`config.mk`:
```
export PLATFORM = asap7
export DESIGN_NAME = output_port_tx
export DESIGN_NICKNAME = d
export VERILOG_FILES = /design/src/rtl/output_port_tx.sv
export SDC_FILE = /design/constraint.sdc
export NUM_CORES = 1
export LEC_CHECK = 0
export ABC_CLOCK_PERIOD_IN_PS = 910
export BUFFER_PORTS_ARGS = -buffer_cell BUFx4_ASAP7_75t_R
export CAP_MARGIN = 25
export CELL_PAD_IN_SITES_DETAIL_PLACEMENT = 2
export CELL_PAD_IN_SITES_GLOBAL_PLACEMENT = 2
export CORE_MARGIN = 2
export CORE_UTILIZATION = 37
export CORNER = TC
export CTS_BUF_LIST = BUFx16f_ASAP7_75t_R
export CTS_CLUSTER_DIAMETER = 50
export DETAILED_ROUTE_END_ITERATION = 6
export GPL_ROUTABILITY_DRIVEN = 0
export PLACE_DENSITY = 0.9
export SLEW_MARGIN = 0
export SYNTH_ARGS = -nofsm -noshare
export SYNTH_HDL_FRONTEND = slang
export SYNTH_SLANG_ARGS = --single-unit
```
`constraint.sdc`:
```
# times in ps, capacitances in fF
create_clock -name clk -period 910 [get_ports clk]
set_input_delay 136.5 -clock clk [delete_from_list [all_inputs] [get_ports clk]]
set_output_delay 136.5 -clock clk [all_outputs]
set_load 5 [all_outputs]
```
`src/rtl/output_port_tx.sv`:
```
`timescale 1ns/1ps
`default_nettype none
// ============================================================================
// Module   : output_port_tx
// Purpose  : Transmit side of one router output link. Round-robin arbitration
//            among the local input queues, wormhole packet locking, and a
//            2-entry output FIFO feeding the downstream valid/en handshake.
// Ports    : clk, rst       - clock, asynchronous active-high reset
//            req_i          - per-queue request (non-empty, routed here)
//            flit_i         - head flit of each FWFT queue, queue i at
//                             [i*DATA_W +: DATA_W]
//            pop_req_o      - one-hot-or-zero pop back to the queues
//            data_o/valid_o - flit and valid toward the downstream buffer
//            en_i           - downstream buffer accepts a flit this cycle
//            busy_o         - a packet currently owns the link
// Revision : 1.0 - initial release
// ============================================================================
module output_port_tx #(
  parameter int DATA_W = 32,
  parameter int NPORT  = 5
) (
  input  logic                    clk,
  input  logic                    rst,
  input  logic [NPORT-1:0]        req_i,
  input  logic [NPORT*DATA_W-1:0] flit_i,
  output logic [NPORT-1:0]        pop_req_o,
  output logic [DATA_W-1:0]       data_o,
  output logic                    valid_o,
  input  logic                    en_i,
  output logic                    busy_o
);

  localparam int c_PTR_W = (NPORT > 1) ? $clog2(NPORT) : 1;
  localparam logic [c_PTR_W-1:0] c_LAST = c_PTR_W'(NPORT - 1);

  typedef enum logic [0:0] {
    S_IDLE   = 1'b0,
    S_LOCKED = 1'b1
  } state_t;

  state_t               r_state;
  state_t               w_state_nxt;
  logic [c_PTR_W-1:0]   r_owner;
  logic [c_PTR_W-1:0]   w_owner_nxt;
  logic [c_PTR_W-1:0]   r_ptr;
  logic [c_PTR_W-1:0]   w_ptr_nxt;
  logic [c_PTR_W-1:0]   w_grant;
  logic [c_PTR_W-1:0]   w_sel;
  logic                 w_grant_vld;
  logic [NPORT-1:0]     w_elig;
  logic [NPORT-1:0]     w_pop;
  logic [DATA_W-1:0]    w_sel_flit;
  logic [1:0]           w_sel_type;
  logic                 w_space;
  logic                 w_xfer;
  logic                 w_push;

  logic [DATA_W-1:0]    r_mem [2];
  logic                 r_rd;
  logic                 r_wr;
  logic [1:0]           r_count;

  function automatic logic [c_PTR_W-1:0] f_inc(input logic [c_PTR_W-1:0] v);
    f_inc = (v == c_LAST) ? '0 : v + 1'b1;
  endfunction

  // A queue may open a packet only if its head flit is head (10) or single
  // (11): both have the type MSB set.
  for (genvar gi = 0; gi < NPORT; gi++) begin : g_elig
    assign w_elig[gi] = req_i[gi] & flit_i[gi*DATA_W + DATA_W - 1];
  end

  // Round-robin search starting at the pointer, wrapping modulo NPORT.
  always_comb begin : p_arb
    int idx;
    idx         = 0;
    w_grant_vld = 1'b0;
    w_grant     = '0;
    for (int k = 0; k < NPORT; k++) begin
      idx = int'(r_ptr) + k;
      if (idx >= NPORT) idx = idx - NPORT;
      if (!w_grant_vld && w_elig[idx[c_PTR_W-1:0]]) begin
        w_grant_vld = 1'b1;
        w_grant     = idx[c_PTR_W-1:0];
      end
    end
  end

  // Link handshake and FIFO space. A full FIFO still accepts a push in the
  // same cycle that its head leaves on the link.
  assign valid_o = (r_count != 2'd0);
  assign data_o  = r_mem[r_rd];
  assign busy_o  = (r_state == S_LOCKED);
  assign w_xfer  = valid_o & en_i;
  assign w_space = (r_count != 2'd2) | w_xfer;

  // While locked only the owner's queue is ever looked at.
  assign w_sel      = (r_state == S_LOCKED) ? r_owner : w_grant;
  assign w_sel_flit = flit_i[w_sel*DATA_W +: DATA_W];
  assign w_sel_type = w_sel_flit[DATA_W-1 -: 2];

  always_comb begin : p_fsm
    w_state_nxt = r_state;
    w_owner_nxt = r_owner;
    w_ptr_nxt   = r_ptr;
    w_pop       = '0;
    case (r_state)
      S_IDLE: begin
        if (w_grant_vld && w_space) begin
          w_pop[w_grant] = 1'b1;
          // Type LSB set means the packet ends with this flit (single).
          if (w_sel_type[0]) begin
            w_ptr_nxt = f_inc(w_grant);
          end else begin
            w_state_nxt = S_LOCKED;
            w_owner_nxt = w_grant;
          end
        end
      end
      S_LOCKED: begin
        // An empty owner queue is a bubble: the lock is kept.
        if (req_i[r_owner] && w_space) begin
          w_pop[r_owner] = 1'b1;
          if (w_sel_type[0]) begin
            w_state_nxt = S_IDLE;
            w_ptr_nxt   = f_inc(r_owner);
          end
        end
      end
      default: begin
        w_state_nxt = S_IDLE;
      end
    endcase
  end

  // Pops must vanish the moment reset is asserted, not at the next edge.
  assign pop_req_o = rst ? '0 : w_pop;
  assign w_push    = |w_pop;

  always_ff @(posedge clk or posedge rst) begin : p_state
    if (rst) begin
      r_state <= S_IDLE;
      r_owner <= '0;
      r_ptr   <= '0;
    end else begin
      r_state <= w_state_nxt;
      r_owner <= w_owner_nxt;
      r_ptr   <= w_ptr_nxt;
    end
  end

  always_ff @(posedge clk or posedge rst) begin : p_fifo
    if (rst) begin
      r_mem[0] <= '0;
      r_mem[1] <= '0;
      r_rd     <= 1'b0;
      r_wr     <= 1'b0;
      r_count  <= 2'd0;
    end else begin
      if (w_push) begin
        r_mem[r_wr] <= w_sel_flit;
        r_wr        <= ~r_wr;
      end
      if (w_xfer) begin
        r_rd <= ~r_rd;
      end
      r_count <= r_count + {1'b0, w_push} - {1'b0, w_xfer};
    end
  end

endmodule
`default_nettype wire

```
## Yosys cells after proc, flatten, opt, wreduce, memory -nomap -nowiden

Index checks and enable logic that the tools add are counted.

| cells by class | value |
|---|---|
| add/sub/neg operators | 13 |
| order comparisons | 17 |
| equal/unequal tests | 7 |
| shift operators | 1 |
| mux-type cells | 53 |
| bitwise gates (word level) | 13 |
| reduce and logical (&&, ||, !) cells | 17 |

Operator list:

| cell | number |
|---|---|
| 160-bit by 9-bit variable part select with 32-bit output | 1 |
| 32-bit two-way mux | 4 |
| 64-bit bitwise mux | 1 |
| 3-bit two-way mux | 17 |
| 32-bit demux with 1-bit select | 1 |
| 3-bit by 4-bit less-than comparator with 1-bit output, second input constant | 7 |
| 1-bit binary-select mux with 3-bit select | 6 |
| 4-bit by 3-bit greater-or-equal comparator with 1-bit output, second input constant | 4 |
| 1-bit two-way mux | 16 |
| 5-bit two-way mux | 3 |
| 3-bit subtractor, second input constant | 5 |
| 5-bit case mux with 2 select lines | 1 |
| 1-bit logical AND | 9 |
| 3-bit by 2-bit adder with 4-bit output, second input constant | 2 |
| 3-bit by 1-bit adder with 3-bit output, second input constant | 2 |
| 1-bit AND | 6 |
| 1-bit demux with 3-bit select | 2 |
| 3-bit == test, second input constant | 2 |
| 3-bit by 1-bit greater-or-equal comparator with 1-bit output, second input constant | 2 |
| 2-bit != test, second input constant | 3 |
| 3-bit case mux with 2 select lines | 1 |
| 5-bit OR reduction | 1 |
| 3-bit by 1-bit adder with 4-bit output, second input constant | 1 |
| 3-bit by 3-bit adder with 4-bit output, second input constant | 1 |
| other kinds (14) | 23 |

| word-level totals | value |
|---|---|
| bits in registers | 75 |
| output and inout port bits | 39 |
| word-level logic and storage cells | 129 |

## Logic depth before layout (Yosys ltp)

Gate-level depths: netlist (run 1).

| depth | value |
|---|---|
| depth after elaboration | 26 |
| mapped depth | 15 |
| depth with buffers taken out | 11 |

## Worst setup path after synthesis (run 1)

No wires, ideal clock.

| path | value |
|---|---|
| path type | in2out |
| start | in req_i[0] |
| end | out pop_req_o[2] |
| data arrival time | 465.2 ps |
| required time | 773.5 ps |
| slack | 308.3 ps |
| cell stages on the path | 11 |
| path buffers | 1 |
| cells stage by stage | AND2x2 -> OA211x2 -> OR3x1 -> NOR3x1 -> AND4x1 -> AND3x1 -> OR3x1 -> BUFx2 -> NOR2x1 -> AO32x1 -> AND2x2 |

| on the way | value |
|---|---|
| word-level cells in the longest chain between the ends | 23 |

RTL lines:

| what | RTL line | text |
|---|---|---|
| start: declaration | 24 | `input logic [NPORT-1:0] req_i,` |
| 1-bit AND | 70 | `assign w_elig[gi] = req_i[gi] & flit_i[gi*DATA_W + DATA_W - 1];` |
| 1-bit binary-select mux with 3-bit select | 82 | `if (!w_grant_vld && w_elig[idx[c_PTR_W-1:0]]) begin` |
| 1-bit two-way mux (implied by the code) | 82 |  |
| 1-bit two-way mux | 82 |  |
| 1-bit logical NOT | 82 |  |
| 1-bit logical AND | 82 |  |
| 1-bit two-way mux | 82 |  |
| 1-bit logical NOT | 82 |  |
| [... 7 more ...] | - |  |
| 3-bit two-way mux | 82 |  |
| 3-bit by 4-bit less-than comparator with 1-bit output (implied by the code) / 3-bit by 1-bit greater-or-equal comparator with 1-bit output (equally long branches) | 110 | `w_pop[w_grant] = 1'b1;` |
| 1-bit logical AND (implied by the code) | 110 |  |
| 1-bit two-way mux (implied by the code) | 110 |  |
| 1-bit demux with 3-bit select | 110 |  |
| 5-bit two-way mux | 109 | `if (w_grant_vld && w_space) begin` |
| 5-bit case mux with 2 select lines (*) | 107 | `case (r_state)` |
| 5-bit two-way mux (*) | 137 | `assign pop_req_o = rst ? '0 : w_pop;` |
| end: declaration | 26 | `output logic [NPORT-1:0] pop_req_o,` |

Mark *: on every way between the ends. The rest lies on a longest branch, timed or not. The select of a mux whose other input is x is not followed.

## Worst setup path in the final report (run 1)

| path | value |
|---|---|
| start | reg r_ptr[0] |
| end | out pop_req_o[2] |

| on the way | value |
|---|---|
| word-level cells in the longest chain between the ends | 24 |

RTL lines:

| what | RTL line | text |
|---|---|---|
| start: declaration | 45 | `logic [c_PTR_W-1:0] r_ptr;` |
| start signal: assignment | 148 | `r_ptr <= w_ptr_nxt;` |
| branches (longest 21 deep; another with 3-bit by 1-bit adder with 4-bit output) | - |  |
| 5-bit two-way mux (*) | 109 |  |
| 5-bit case mux with 2 select lines (*) | 107 |  |
| 5-bit two-way mux (*) | 137 |  |

Mark *: on every way between the ends. The select of a mux whose other input is x is not followed.

==> results of run 1 <==
[worst paths after layout]
kind	start	end	slack, ps	cells past startpoint
worst min register to register	r_mem[26]	r_mem[26]	57	1
worst min-delay path	r_mem[26]	r_mem[26]	57	1
worst max-delay path	r_ptr[0]	pop_req_o[2]	173	11
max in group asynchronous	rst	r_mem[5]	728	3
min in group asynchronous	rst	r_mem[59]	122	3
worst max register to register	r_ptr[0]	r_mem[23]	226	11
[flip-flops by register name (all words and copies together) (netlist names)]
| register | count |
|---|---|
| r_rd | 1 |
| r_ptr | 3 |
| r_mem | 64 |
| r_count | 2 |
| r_owner | 3 |
| r_wr | 1 |
| busy_o | 1 |
[through the flow]
| stage | cell area [um^2] | worst slack [ps] |
|---|---|---|
| finish | 122 | 173 |
| global route | 122 | 153 |
| CTS | 122 | 176 |
| detailed placement | 119 | 227 |
| global placement | 119 | 235 |
| floorplan | 97.7 | 308 |
[cells in the mapped netlist, drive strengths merged (7+ instances only)]
cell	number
AOI21	72
NAND2	53
BUF	60
NOR2	7
AOI22	94
AND2	90
OA21	41
OR3	15
OAI21	7
AO21	85
OA211	10
AND3	15
DFFASRHQN	75
INV	49
AND4	7
[final cells by class]
class                      instances  area share [%]
timing repair buffer             219            18.4
clock inverter                     6           0.334
inverter                          49            1.79
multi-input combinational        542            48.3
tie                               75            2.69
clock buffer                       9            2.37
sequential                        75            23.3
tap                              116            2.77
[worst max-delay path: stages, from the launching register on]
cell and delay, ps:
DFFASRHQNx1 123, INVx3 56, MAJx2 44, OA211x2 44
NOR3x1 18, AND4x1 41, AND3x1 28, OR3x1 70
NOR2x1 33, AO32x1 37, AND2x2 20, BUFx4 31
[cells in the final DEF (no fill, tap or decap), types with 8 or more instances in the layout]
master	instances
AND2x2	90
AND3x1	15
AO21x1	82
AOI21x1	72
AOI22x1	94
BUFx16f	9
BUFx3	8
BUFx4	206
DFFASRHQNx1	75
INVx1	48
NAND2x1	51
OA211x2	10
OA21x2	41
OR3x1	15
TIEHIx1	75
[cells by family after synthesis]
| family | count (synthesis) | synth area share [%] |
|---|---|---|
| buf+inv | 109 | 7.44 |
| simple gates | 204 | 19.6 |
| flops | 75 | 30.1 |
| fa+ha+maj | 2 | 0.278 |
| other cells | 1 | 0.0463 |
| compound gates | 328 | 41.2 |
| xor+xnor | 8 | 1.36 |
[routing by layer]
metal,GRT usage (%),vias to the layer above,part of all wire [%]
M1,-,3018,-
M2,17.6,4479,36
M4,2.79,174,8.0
M7,0,-,0
M6,0,0,0
M5,4.47,0,8.0
M3,17.2,417,48
==> reports/metrics.cfg, run 1 <==
[outcome]
status = finished, final reports clean

[finish]
multi_input_area_um2 = 59.0
nFillCells = 1710
stdcell_count = 1091
fin_util_pct = 49.1
layout-drive-gt1-share_pct = 41.4
regArea_um2 = 28.4
syn_to_final_growth_pct = 29.2
nets = 1139
n_antenna_cell = 0

[cts]
hold_buffers = 0
clockBufferDepth = 2
cts_setup_buffers = 0
ctsResizeCount = 0
path_clk_slew_ps = 11
cts_tree = built
cts_buffers = 9
cts_root_buf = BUFx16f
htree_levels = 3
clock_sink_count = 75
clk_latency_ps = 48

[grt]
grt_util_all_layers_pct = 8.59
grt_overflow = 0
grt_pass1_wl_mm = 4.45
grt_max_degree = 81
grt_pass1_vias = 7823

[flow_run]
cap_violations = 0

[worst_hold_path]
hold_path_class = register to register

[yosys]
synth_top_area_share_pct = 30.1
synthTopCellsByArea = DFFASRHQNx1 30%, AOI22x1 15%, AOI21x1 8.9%
synth_flop_cell = DFFASRHQNx1
syn_inst = 727
ys_async_sr_fraction_pct = 100
ys.warnings.count = 1
synth_area_leader_cell = DFFASRHQNx1
ys_types = 37
seq_area_frac_synth_pct = 30.1
netlist_area_um2 = 94.5
synth_seq_cells = 75
avgSynthCellArea_um2 = 0.130

[floorplan]
rows = 58
start_util_pct = 38.0
die_h_um = 20.0
dieArea_um2 = 399
die_w_um = 20.0
core_area_um2 = 249
pin_count = 207

[sta]
finalMaxSlewViolations = 0
rsz0062_at_grt = no
slew_headroom_pct = 24.8
fin_skew_ps = 3.99
finalSetupViolations = 0
period_needed_ps = 737
setup_tns_ps = 0
clock.fmax_mhz = 1360
tightest_slew_ps = 241
worst_hold_slack_ps = 56.7
finalHoldViolCount = 0
fin_crit_sh_pct = 81.0

[worst_setup_path]
critical_path_class = register to output port
crit_path_start_kind = register
worstSetupEndpointType = output port
cp_max_fo = 19
critPathArrivalTime_ps = 600
required_ps = 774

[routing]
dr_wl_m3_mm = 1.39
dr.pass1.iters = 3
drtAntennaViolNets = 0
drt-vias-per-instance = 7.41
m4_length_um = 233
wl_mm = 2.91
drc = 0
via_count = 8088
wl_per_cell_um = 2.67
drt_first_iter_violations = 159
wl_m2_mm = 1.05

[placed_design]
portBuffers = 206
numPlacedInstances = 1076
dp_hpwl_mm = 2.28

Power of run 1 is left out: the tool's default activity adds up to more than one toggle a clock period on the data nets, which glitch-free logic cannot reach.
==> run 2, diff against run 1 <==
--- a/config.mk
+++ b/config.mk
@@ -5,19 +5,20 @@
 export SDC_FILE = /design/constraint.sdc
 export NUM_CORES = 1
 export LEC_CHECK = 0
-export ABC_CLOCK_PERIOD_IN_PS = 910
+export ABC_AREA = 1
+export ABC_CLOCK_PERIOD_IN_PS = 590
 export BUFFER_PORTS_ARGS = -buffer_cell BUFx4_ASAP7_75t_R
 export CAP_MARGIN = 25
 export CELL_PAD_IN_SITES_DETAIL_PLACEMENT = 2
 export CELL_PAD_IN_SITES_GLOBAL_PLACEMENT = 2
 export CORE_MARGIN = 2
-export CORE_UTILIZATION = 37
+export CORE_UTILIZATION = 30
 export CORNER = TC
 export CTS_BUF_LIST = BUFx16f_ASAP7_75t_R
 export CTS_CLUSTER_DIAMETER = 50
 export DETAILED_ROUTE_END_ITERATION = 6
 export GPL_ROUTABILITY_DRIVEN = 0
-export PLACE_DENSITY = 0.9
+export PLACE_DENSITY = 0.79
 export SLEW_MARGIN = 0
 export SYNTH_ARGS = -nofsm -noshare
 export SYNTH_HDL_FRONTEND = slang
==> constraint.sdc (replaced) <==
# times in ps, capacitances in fF
create_clock -name clk -period 590 [get_ports clk]
set_input_delay 88.5 -clock clk [delete_from_list [all_inputs] [get_ports clk]]
set_output_delay 88.5 -clock clk [all_outputs]
set_load 5 [all_outputs]
==> reports/metrics.cfg, run 2 <==
[cts]
clockBufferDepth = 2  ; unchanged
hold_buffers = 0  ; unchanged
path_clk_slew_ps = 13  ; was 11 ps
cts_tree = built  ; unchanged
htree_levels = 3  ; unchanged
clk_latency_ps = 48  ; about the same
cts_buffers = 9  ; unchanged
clock_sink_count = 75  ; unchanged
cts_root_buf = BUFx16f  ; unchanged

[sta]
slew_headroom_pct = 18.2  ; was 24.8%
fin_crit_sh_pct = 97.9
tightest_slew_ps = 262  ; was 241 ps
clock.fmax_mhz = 1730
fin_skew_ps = 4.32  ; was 3.99 ps
rsz0062_at_grt = yes  ; was no
finalMaxSlewViolations = 0  ; unchanged
finalHoldViolCount = 0  ; unchanged
period_needed_ps = 578
worst_hold_slack_ps = 54.9  ; was 56.7 ps
finalSetupViolations = 0  ; unchanged

[placed_design]
numPlacedInstances = 1293  ; was 1,076
place_area_um2 = 131  ; was 119 um^2
dp_hpwl_mm = 2.71  ; was 2.28 mm
portBuffers = 206  ; unchanged

[floorplan]
dieArea_um2 = 515  ; was 399 um^2
core_area_um2 = 342  ; was 249 um^2
pin_count = 207  ; unchanged
die_h_um = 22.7  ; was 20.0 um
start_util_pct = 30.7  ; was 38.0%
rows = 68  ; was 58
die_w_um = 22.7  ; was 20.0 um

[routing]
wl_mm = 3.58  ; was 2.91 mm
drt-vias-per-instance = 6.83  ; was 7.41
via_count = 9194  ; was 8,088
wl_m2_mm = 1.33  ; was 1.05 mm
highest_layer = M5  ; unchanged
dr.pass1.iters = 4  ; was 3
drt_first_iter_violations = 108  ; was 159
drtAntennaViolNets = 0  ; unchanged
drc = 0  ; unchanged
wl_per_cell_um = 2.66  ; was 2.67 um
dr_wl_m3_mm = 1.72  ; was 1.39 mm
m4_length_um = 273  ; was 233 um

[finish]
nets = 1374  ; was 1,139
max_flop_register = r_mem  ; unchanged
top_regs = r_mem: 64 flops, r_owner: 3 flops, r_ptr: 3 flops  ; unchanged
n_antenna_cell = 0  ; unchanged
design_area_um2 = 139  ; was 122 um^2
final_cell_mix = 206 x BUFx4, 133 x NOR2x1, 120 x AOI21x1  ; was 206 x BUFx4, 94 x AOI22x1, 90 x AND2x2
stdcell_count = 1347  ; was 1,091
largest_reg_flops = 64  ; unchanged
fin_util_pct = 40.6  ; was 49.1%
final_common_cell = BUFx4  ; unchanged
syn_to_final_growth_pct = 32.5  ; was 29.2%
layout-drive-gt1-share_pct = 35.8  ; was 41.4%

[worst_setup_path]
required_ps = 501  ; was 774 ps
reg2reg_to = r_owner[1]  ; was r_mem[23]
critPathMaxStageDelay_ps = 66  ; was 123 ps
cp_num_buf_inv = 5  ; was 2
critPathArrivalTime_ps = 489  ; was 600 ps
cp-startpoint = r_ptr[0]  ; unchanged
worstSetupEndpointType = output port  ; unchanged
path_cells = BUFx6f, INVx3, NOR2x2, NOR2x2, INVx1, AOI21x1, OAI21x1, AOI21x1, NAND3x1, NOR2x1, NOR2x1, NAND2x1, BUFx3, AND3x1, OA21x2, BUFx4  ; was INVx3, MAJx2, OA211x2, NOR3x1, AND4x1, AND3x1, OR3x1, NOR2x1, AO32x1, AND2x2, BUFx4
worstReg2RegStart = r_ptr[2]  ; was r_ptr[0]
crit_family = simple AND/OR/NAND/NOR gates  ; unchanged
cp_slowest_cell = DFFASRHQNx1  ; unchanged
crit_path_start_kind = register  ; unchanged
ff2ff_path_depth = 20  ; was 11
r2r_setup_slack_ps = 25  ; was 226 ps
cp_max_fo = 7  ; was 19
critical_path_class = register to output port  ; unchanged
endpoint = pop_req_o[3]  ; was pop_req_o[2]
path_depth = 16  ; was 11

[yosys]
synth_area_leader_cell = DFFASRHQNx1  ; unchanged
synth_flop_cell = DFFASRHQNx1  ; unchanged
synthTopCellsByCount = 140 x NOR2x1, 120 x AOI21x1, 107 x INVx1  ; was 94 x AOI22x1, 90 x AND2x2, 83 x AO21x1
synthTopCellsByArea = DFFASRHQNx1 27%, AOI21x1 13%, NOR2x1 12%  ; was DFFASRHQNx1 30%, AOI22x1 15%, AOI21x1 8.9%
ys_async_sr_fraction_pct = 100  ; unchanged
synth_seq_cells = 75  ; unchanged
netlist_area_um2 = 105  ; was 94.5 um^2
synth_top_area_share_pct = 27.1  ; was 30.1%
seq_area_frac_synth_pct = 27.1  ; was 30.1%
ys_types = 29  ; was 37
yosys.cell_count.top_type = NOR2x1  ; was AOI22x1
ys.warnings.count = 1  ; unchanged
syn_inst = 914  ; was 727
avgSynthCellArea_um2 = 0.115  ; was 0.130 um^2

[grt]
grt_util_all_layers_pct = 8.07  ; was 8.59%
grt_max_degree = 71  ; was 81
grt_pass1_wl_mm = 5.21  ; was 4.45 mm
grt_pass1_vias = 9009  ; was 7,823
grt_overflow = 0  ; unchanged

[outcome]
status = finished, final reports clean  ; unchanged

[flow_run]
cap_violations = 0  ; unchanged

[worst_hold_path]
hold_path_class = input pin to asynchronous set/reset pin  ; was register to register

run 2: cell types whose count changed after synthesis, moves of 16 or more:
cell     previous run  this run
INVx1              48       107
AOI22x1            94         0
AOI21x1            72       120
NOR2x1              7       140
AND3x1             15        78
AND2x2             90        43
NAND3x1             0        16
OAI21x1             7        30
OR3x1              15        36
NAND2x1            51        28
OA21x2             41        73
run 2: through the flow:
stage,TNS [ps],setup slack [ps]
2_1_floorplan,0,61.0
5_1_grt,-17.3,-8.33
3_5_place_dp,0,2.14
3_3_place_gp,0,7.13
6_report,0,12.4
4_1_cts,0,0.808
run 2: what timing repair did:
item,CTS,global route
endpoints found under the setup margin,5,36
resized for setup,9,10
hold endpoints to repair,0,0
cloned,0,1
setup buffers,16,20
pin swaps,8,14
run 2: cell type report:
type	count	area [um^2]
clock buffer	9	2.89
clock inverter	7	0.539
fill	2191	203
inverter	110	4.94
multi-input combinational	667	67.3
sequential	75	28.4
tap	136	3.97
tie	75	3.28
timing repair buffer	268	27.7
run 2: logic make-up after synthesis:
family                    after synthesis  share of synthesized area [%]
AOI/OAI and AO/OA                     301                           30.5
other                                   1                         0.0417
buffers and inverters                 172                           9.41
DFF                                    75                           27.1
and+or+nand+nor                       358                           31.9
xor gates and xnor gates                7                           1.08
run 2: worst reg2reg max path, stage delays in order, from the launching register on:
cell and delay (ps):
DFFASRHQNx1 71, BUFx3 31, XOR2x2 46, BUFx3 26
AOI21x1 10, OAI21x1 18, AOI21x1 21, OAI21x1 26
BUFx3 25, BUFx3 21, NOR2x1 12, NAND3x1 15
NAND2x1 14, OAI21x1 20, NAND2x1 23, BUFx10 36
NOR2x1 31, OAI21x1 12, OAI21x1 49, OAI21x1 23
NAND2x1 17
run 2: per-layer routing:
metal / up-vias / global-route usage, %
M5: 0 / 3.43
M4: 159 / 2.25
M1: 3529 / -
M2: 5104 / 17.3
M3: 402 / 16.3
M6: 0 / 0
M7: - / 0
run 2: how the worst min path moves through the flow:
stage	end	startpoint	slack, ps
floorplan	r_mem[59]	r_mem[59]	68
global placement	r_mem[61]	r_mem[61]	70
detailed placement	r_mem[63]	r_mem[63]	70
CTS	r_owner[2]	rst	54
global route	r_owner[1]	rst	55
finish	r_ptr[0]	rst	55
Power of run 2 is left out for the same reason.
==> run 3, diff against run 2 <==
--- a/config.mk
+++ b/config.mk
@@ -18,7 +18,7 @@
 export CTS_CLUSTER_DIAMETER = 50
 export DETAILED_ROUTE_END_ITERATION = 6
 export GPL_ROUTABILITY_DRIVEN = 0
-export PLACE_DENSITY = 0.79
+export PLACE_DENSITY = 0.88
 export SLEW_MARGIN = 0
 export SYNTH_ARGS = -nofsm -noshare
 export SYNTH_HDL_FRONTEND = slang
==> reports/metrics.cfg, run 3 (synthesized netlist as in run 2, its figures left out) <==
[sta]
slew_headroom_pct = 21.6  ; was 18.2%
setup_tns_ps = 0  ; unchanged
worst_hold_slack_ps = 60.8  ; was 54.9 ps
finalMaxSlewViolations = 0  ; unchanged
fin_skew_ps = 5.44  ; was 4.32 ps
finalSetupViolations = 0  ; unchanged
fin_crit_sh_pct = 99.1  ; was 97.9%
tightest_slew_ps = 251  ; was 262 ps
rsz0062_at_grt = yes  ; unchanged
finalHoldViolCount = 0  ; unchanged
setup_slack_ps = 5.07  ; was 12.4 ps
period_needed_ps = 585  ; was 578 ps
clock.fmax_mhz = 1710  ; was 1730 MHz

[floorplan]
core_area_um2 = 342  ; unchanged
die_w_um = 22.7  ; unchanged
rows = 68  ; unchanged
dieArea_um2 = 515  ; unchanged
die_h_um = 22.7  ; unchanged
start_util_pct = 30.7  ; unchanged
pin_count = 207  ; unchanged

[finish]
fin_util_pct = 40.5  ; was 40.6%
layout-drive-gt1-share_pct = 35.5  ; was 35.8%
syn_to_final_growth_pct = 32.2  ; was 32.5%
max_flop_register = r_mem  ; unchanged
nets = 1374  ; unchanged
n_antenna_cell = 0  ; unchanged
final_common_cell = BUFx4  ; unchanged
final_cell_mix = 203 x BUFx4, 135 x NOR2x1, 120 x AOI21x1  ; was 206 x BUFx4, 133 x NOR2x1, 120 x AOI21x1
largest_reg_flops = 64  ; unchanged
top_regs = r_mem: 64 flops, r_owner: 3 flops, r_ptr: 3 flops  ; unchanged
nFillCells = 2186  ; was 2,191

[grt]
grt_util_all_layers_pct = 8.00  ; was 8.07%
grt_overflow = 0  ; unchanged
grt_max_degree = 65  ; was 71
grt_pass1_wl_mm = 5.18  ; was 5.21 mm
grt_pass1_vias = 8932  ; was 9,009

[worst_setup_path]
worstSetupEndpointType = output port  ; unchanged
ff2ff_path_depth = 21  ; was 20
worstReg2RegStart = r_ptr[0]  ; was r_ptr[2]
crit_path_start_kind = register  ; unchanged
critical_path_class = register to output port  ; unchanged
endpoint = pop_req_o[0]  ; was pop_req_o[3]
cp-startpoint = r_ptr[0]  ; unchanged
critPathArrivalTime_ps = 496  ; was 489 ps
r2r_setup_slack_ps = 15  ; was 25 ps
cp_max_fo = 8  ; was 7
required_ps = 501  ; about the same
reg2reg_to = r_owner[2]  ; was r_owner[1]

[cts]
hold_buffers = 0  ; unchanged
clockBufferDepth = 2  ; unchanged
htree_levels = 3  ; unchanged
cts_root_buf = BUFx16f  ; unchanged
cts_buffers = 9  ; unchanged
path_clk_slew_ps = 14  ; was 13 ps
cts_tree = built  ; unchanged
clock_sink_count = 75  ; unchanged
clk_latency_ps = 50  ; was 48 ps

[placed_design]
post-place-ws_ps = -9.20  ; was 2.14 ps
portBuffers = 206  ; unchanged
dp_hpwl_mm = 2.74  ; was 2.71 mm

[routing]
wl_mm = 3.61  ; was 3.58 mm
dr.pass1.iters = 3  ; was 4
wl_m2_mm = 1.37  ; was 1.33 mm
m4_length_um = 292  ; was 273 um
via_count = 9329  ; was 9,194
drt-vias-per-instance = 6.93  ; was 6.83
drc = 0  ; unchanged
drt_first_iter_violations = 166  ; was 108
drtAntennaViolNets = 0  ; unchanged
dr_wl_m3_mm = 1.71  ; was 1.72 mm
wl_per_cell_um = 2.68  ; was 2.66 um

[outcome]
status = finished, final reports clean  ; unchanged

[flow_run]
cap_violations = 0  ; unchanged

[worst_hold_path]
hold_path_class = input pin to asynchronous set/reset pin  ; unchanged

[run 3: cell count changes in the layout (fill, tap and decap cells not counted), sizes merged]
| cell | before | now |
|---|---|---|
| BUF | 277 | 278 |
| XOR2 | 5 | 4 |
[run 3: worst min path at each step]
| stage | to | slack (ps) | depth (start not counted) |
|---|---|---|---|
| finish | r_owner[1] | 61 | 2 |
| global route | r_owner[1] | 61 | 2 |
| CTS | r_owner[1] | 60 | 2 |
| detailed placement | r_mem[58] | 71 | 3 |
| global placement | r_mem[60] | 69 | 3 |
| floorplan | r_mem[59] | 68 | 3 |
[run 3: cell type report]
| cell class | count | area, um^2 | area share, % |
|---|---|---|---|
| sequential | 75 | 28.4 | 20.5 |
| timing repair buffer | 269 | 27.5 | 19.8 |
| inverter | 110 | 4.94 | 3.57 |
| tie | 75 | 3.28 | 2.37 |
| tap | 136 | 3.97 | 2.86 |
| clock inverter | 7 | 0.539 | 0.389 |
| multi-input combinational | 666 | 67.1 | 48.4 |
| clock buffer | 9 | 2.89 | 2.08 |
[run 3: timing repair]
action | in CTS | in global routing
endpoints found under the setup margin | 19 | 25
pin swaps | 0 | 21
setup buffers | 5 | 32
resized for setup | 4 | 17
[run 3: per-layer routing]
layer / GRT usage (%) / vias to the layer above / part of all wire, %
M6: 0 / 4 / 0
M3: 15.6 / 447 / 47
M7: 0 / - / 0
M5: 3.15 / 4 / 6.6
M4: 2.59 / 160 / 8.1
M2: 17.7 / 5187 / 38
M1: - / 3527 / -
[run 3: per-stage QoR]
step,std cells,instance area (um^2)
global route,1347,139
floorplan,988,108
finish,1347,139
CTS,1315,135
detailed placement,1294,131
global placement,1294,131
[run 3: critical path, cell delays in order, from the launching register on]
cell,delay (ps)
DFFASRHQNx1,62
BUFx6f,27
XOR2x2,53
BUFx3,27
NAND2x1,10
AOI21x1,18
NAND2x2,16
AOI21x1,33
BUFx3,28
NAND3x1,13
OR3x1,36
NAND2x2,24
NOR2x1,21
AND3x1,21
OA21x2,23
BUFx4,30
Power of run 3 is left out for the same reason.
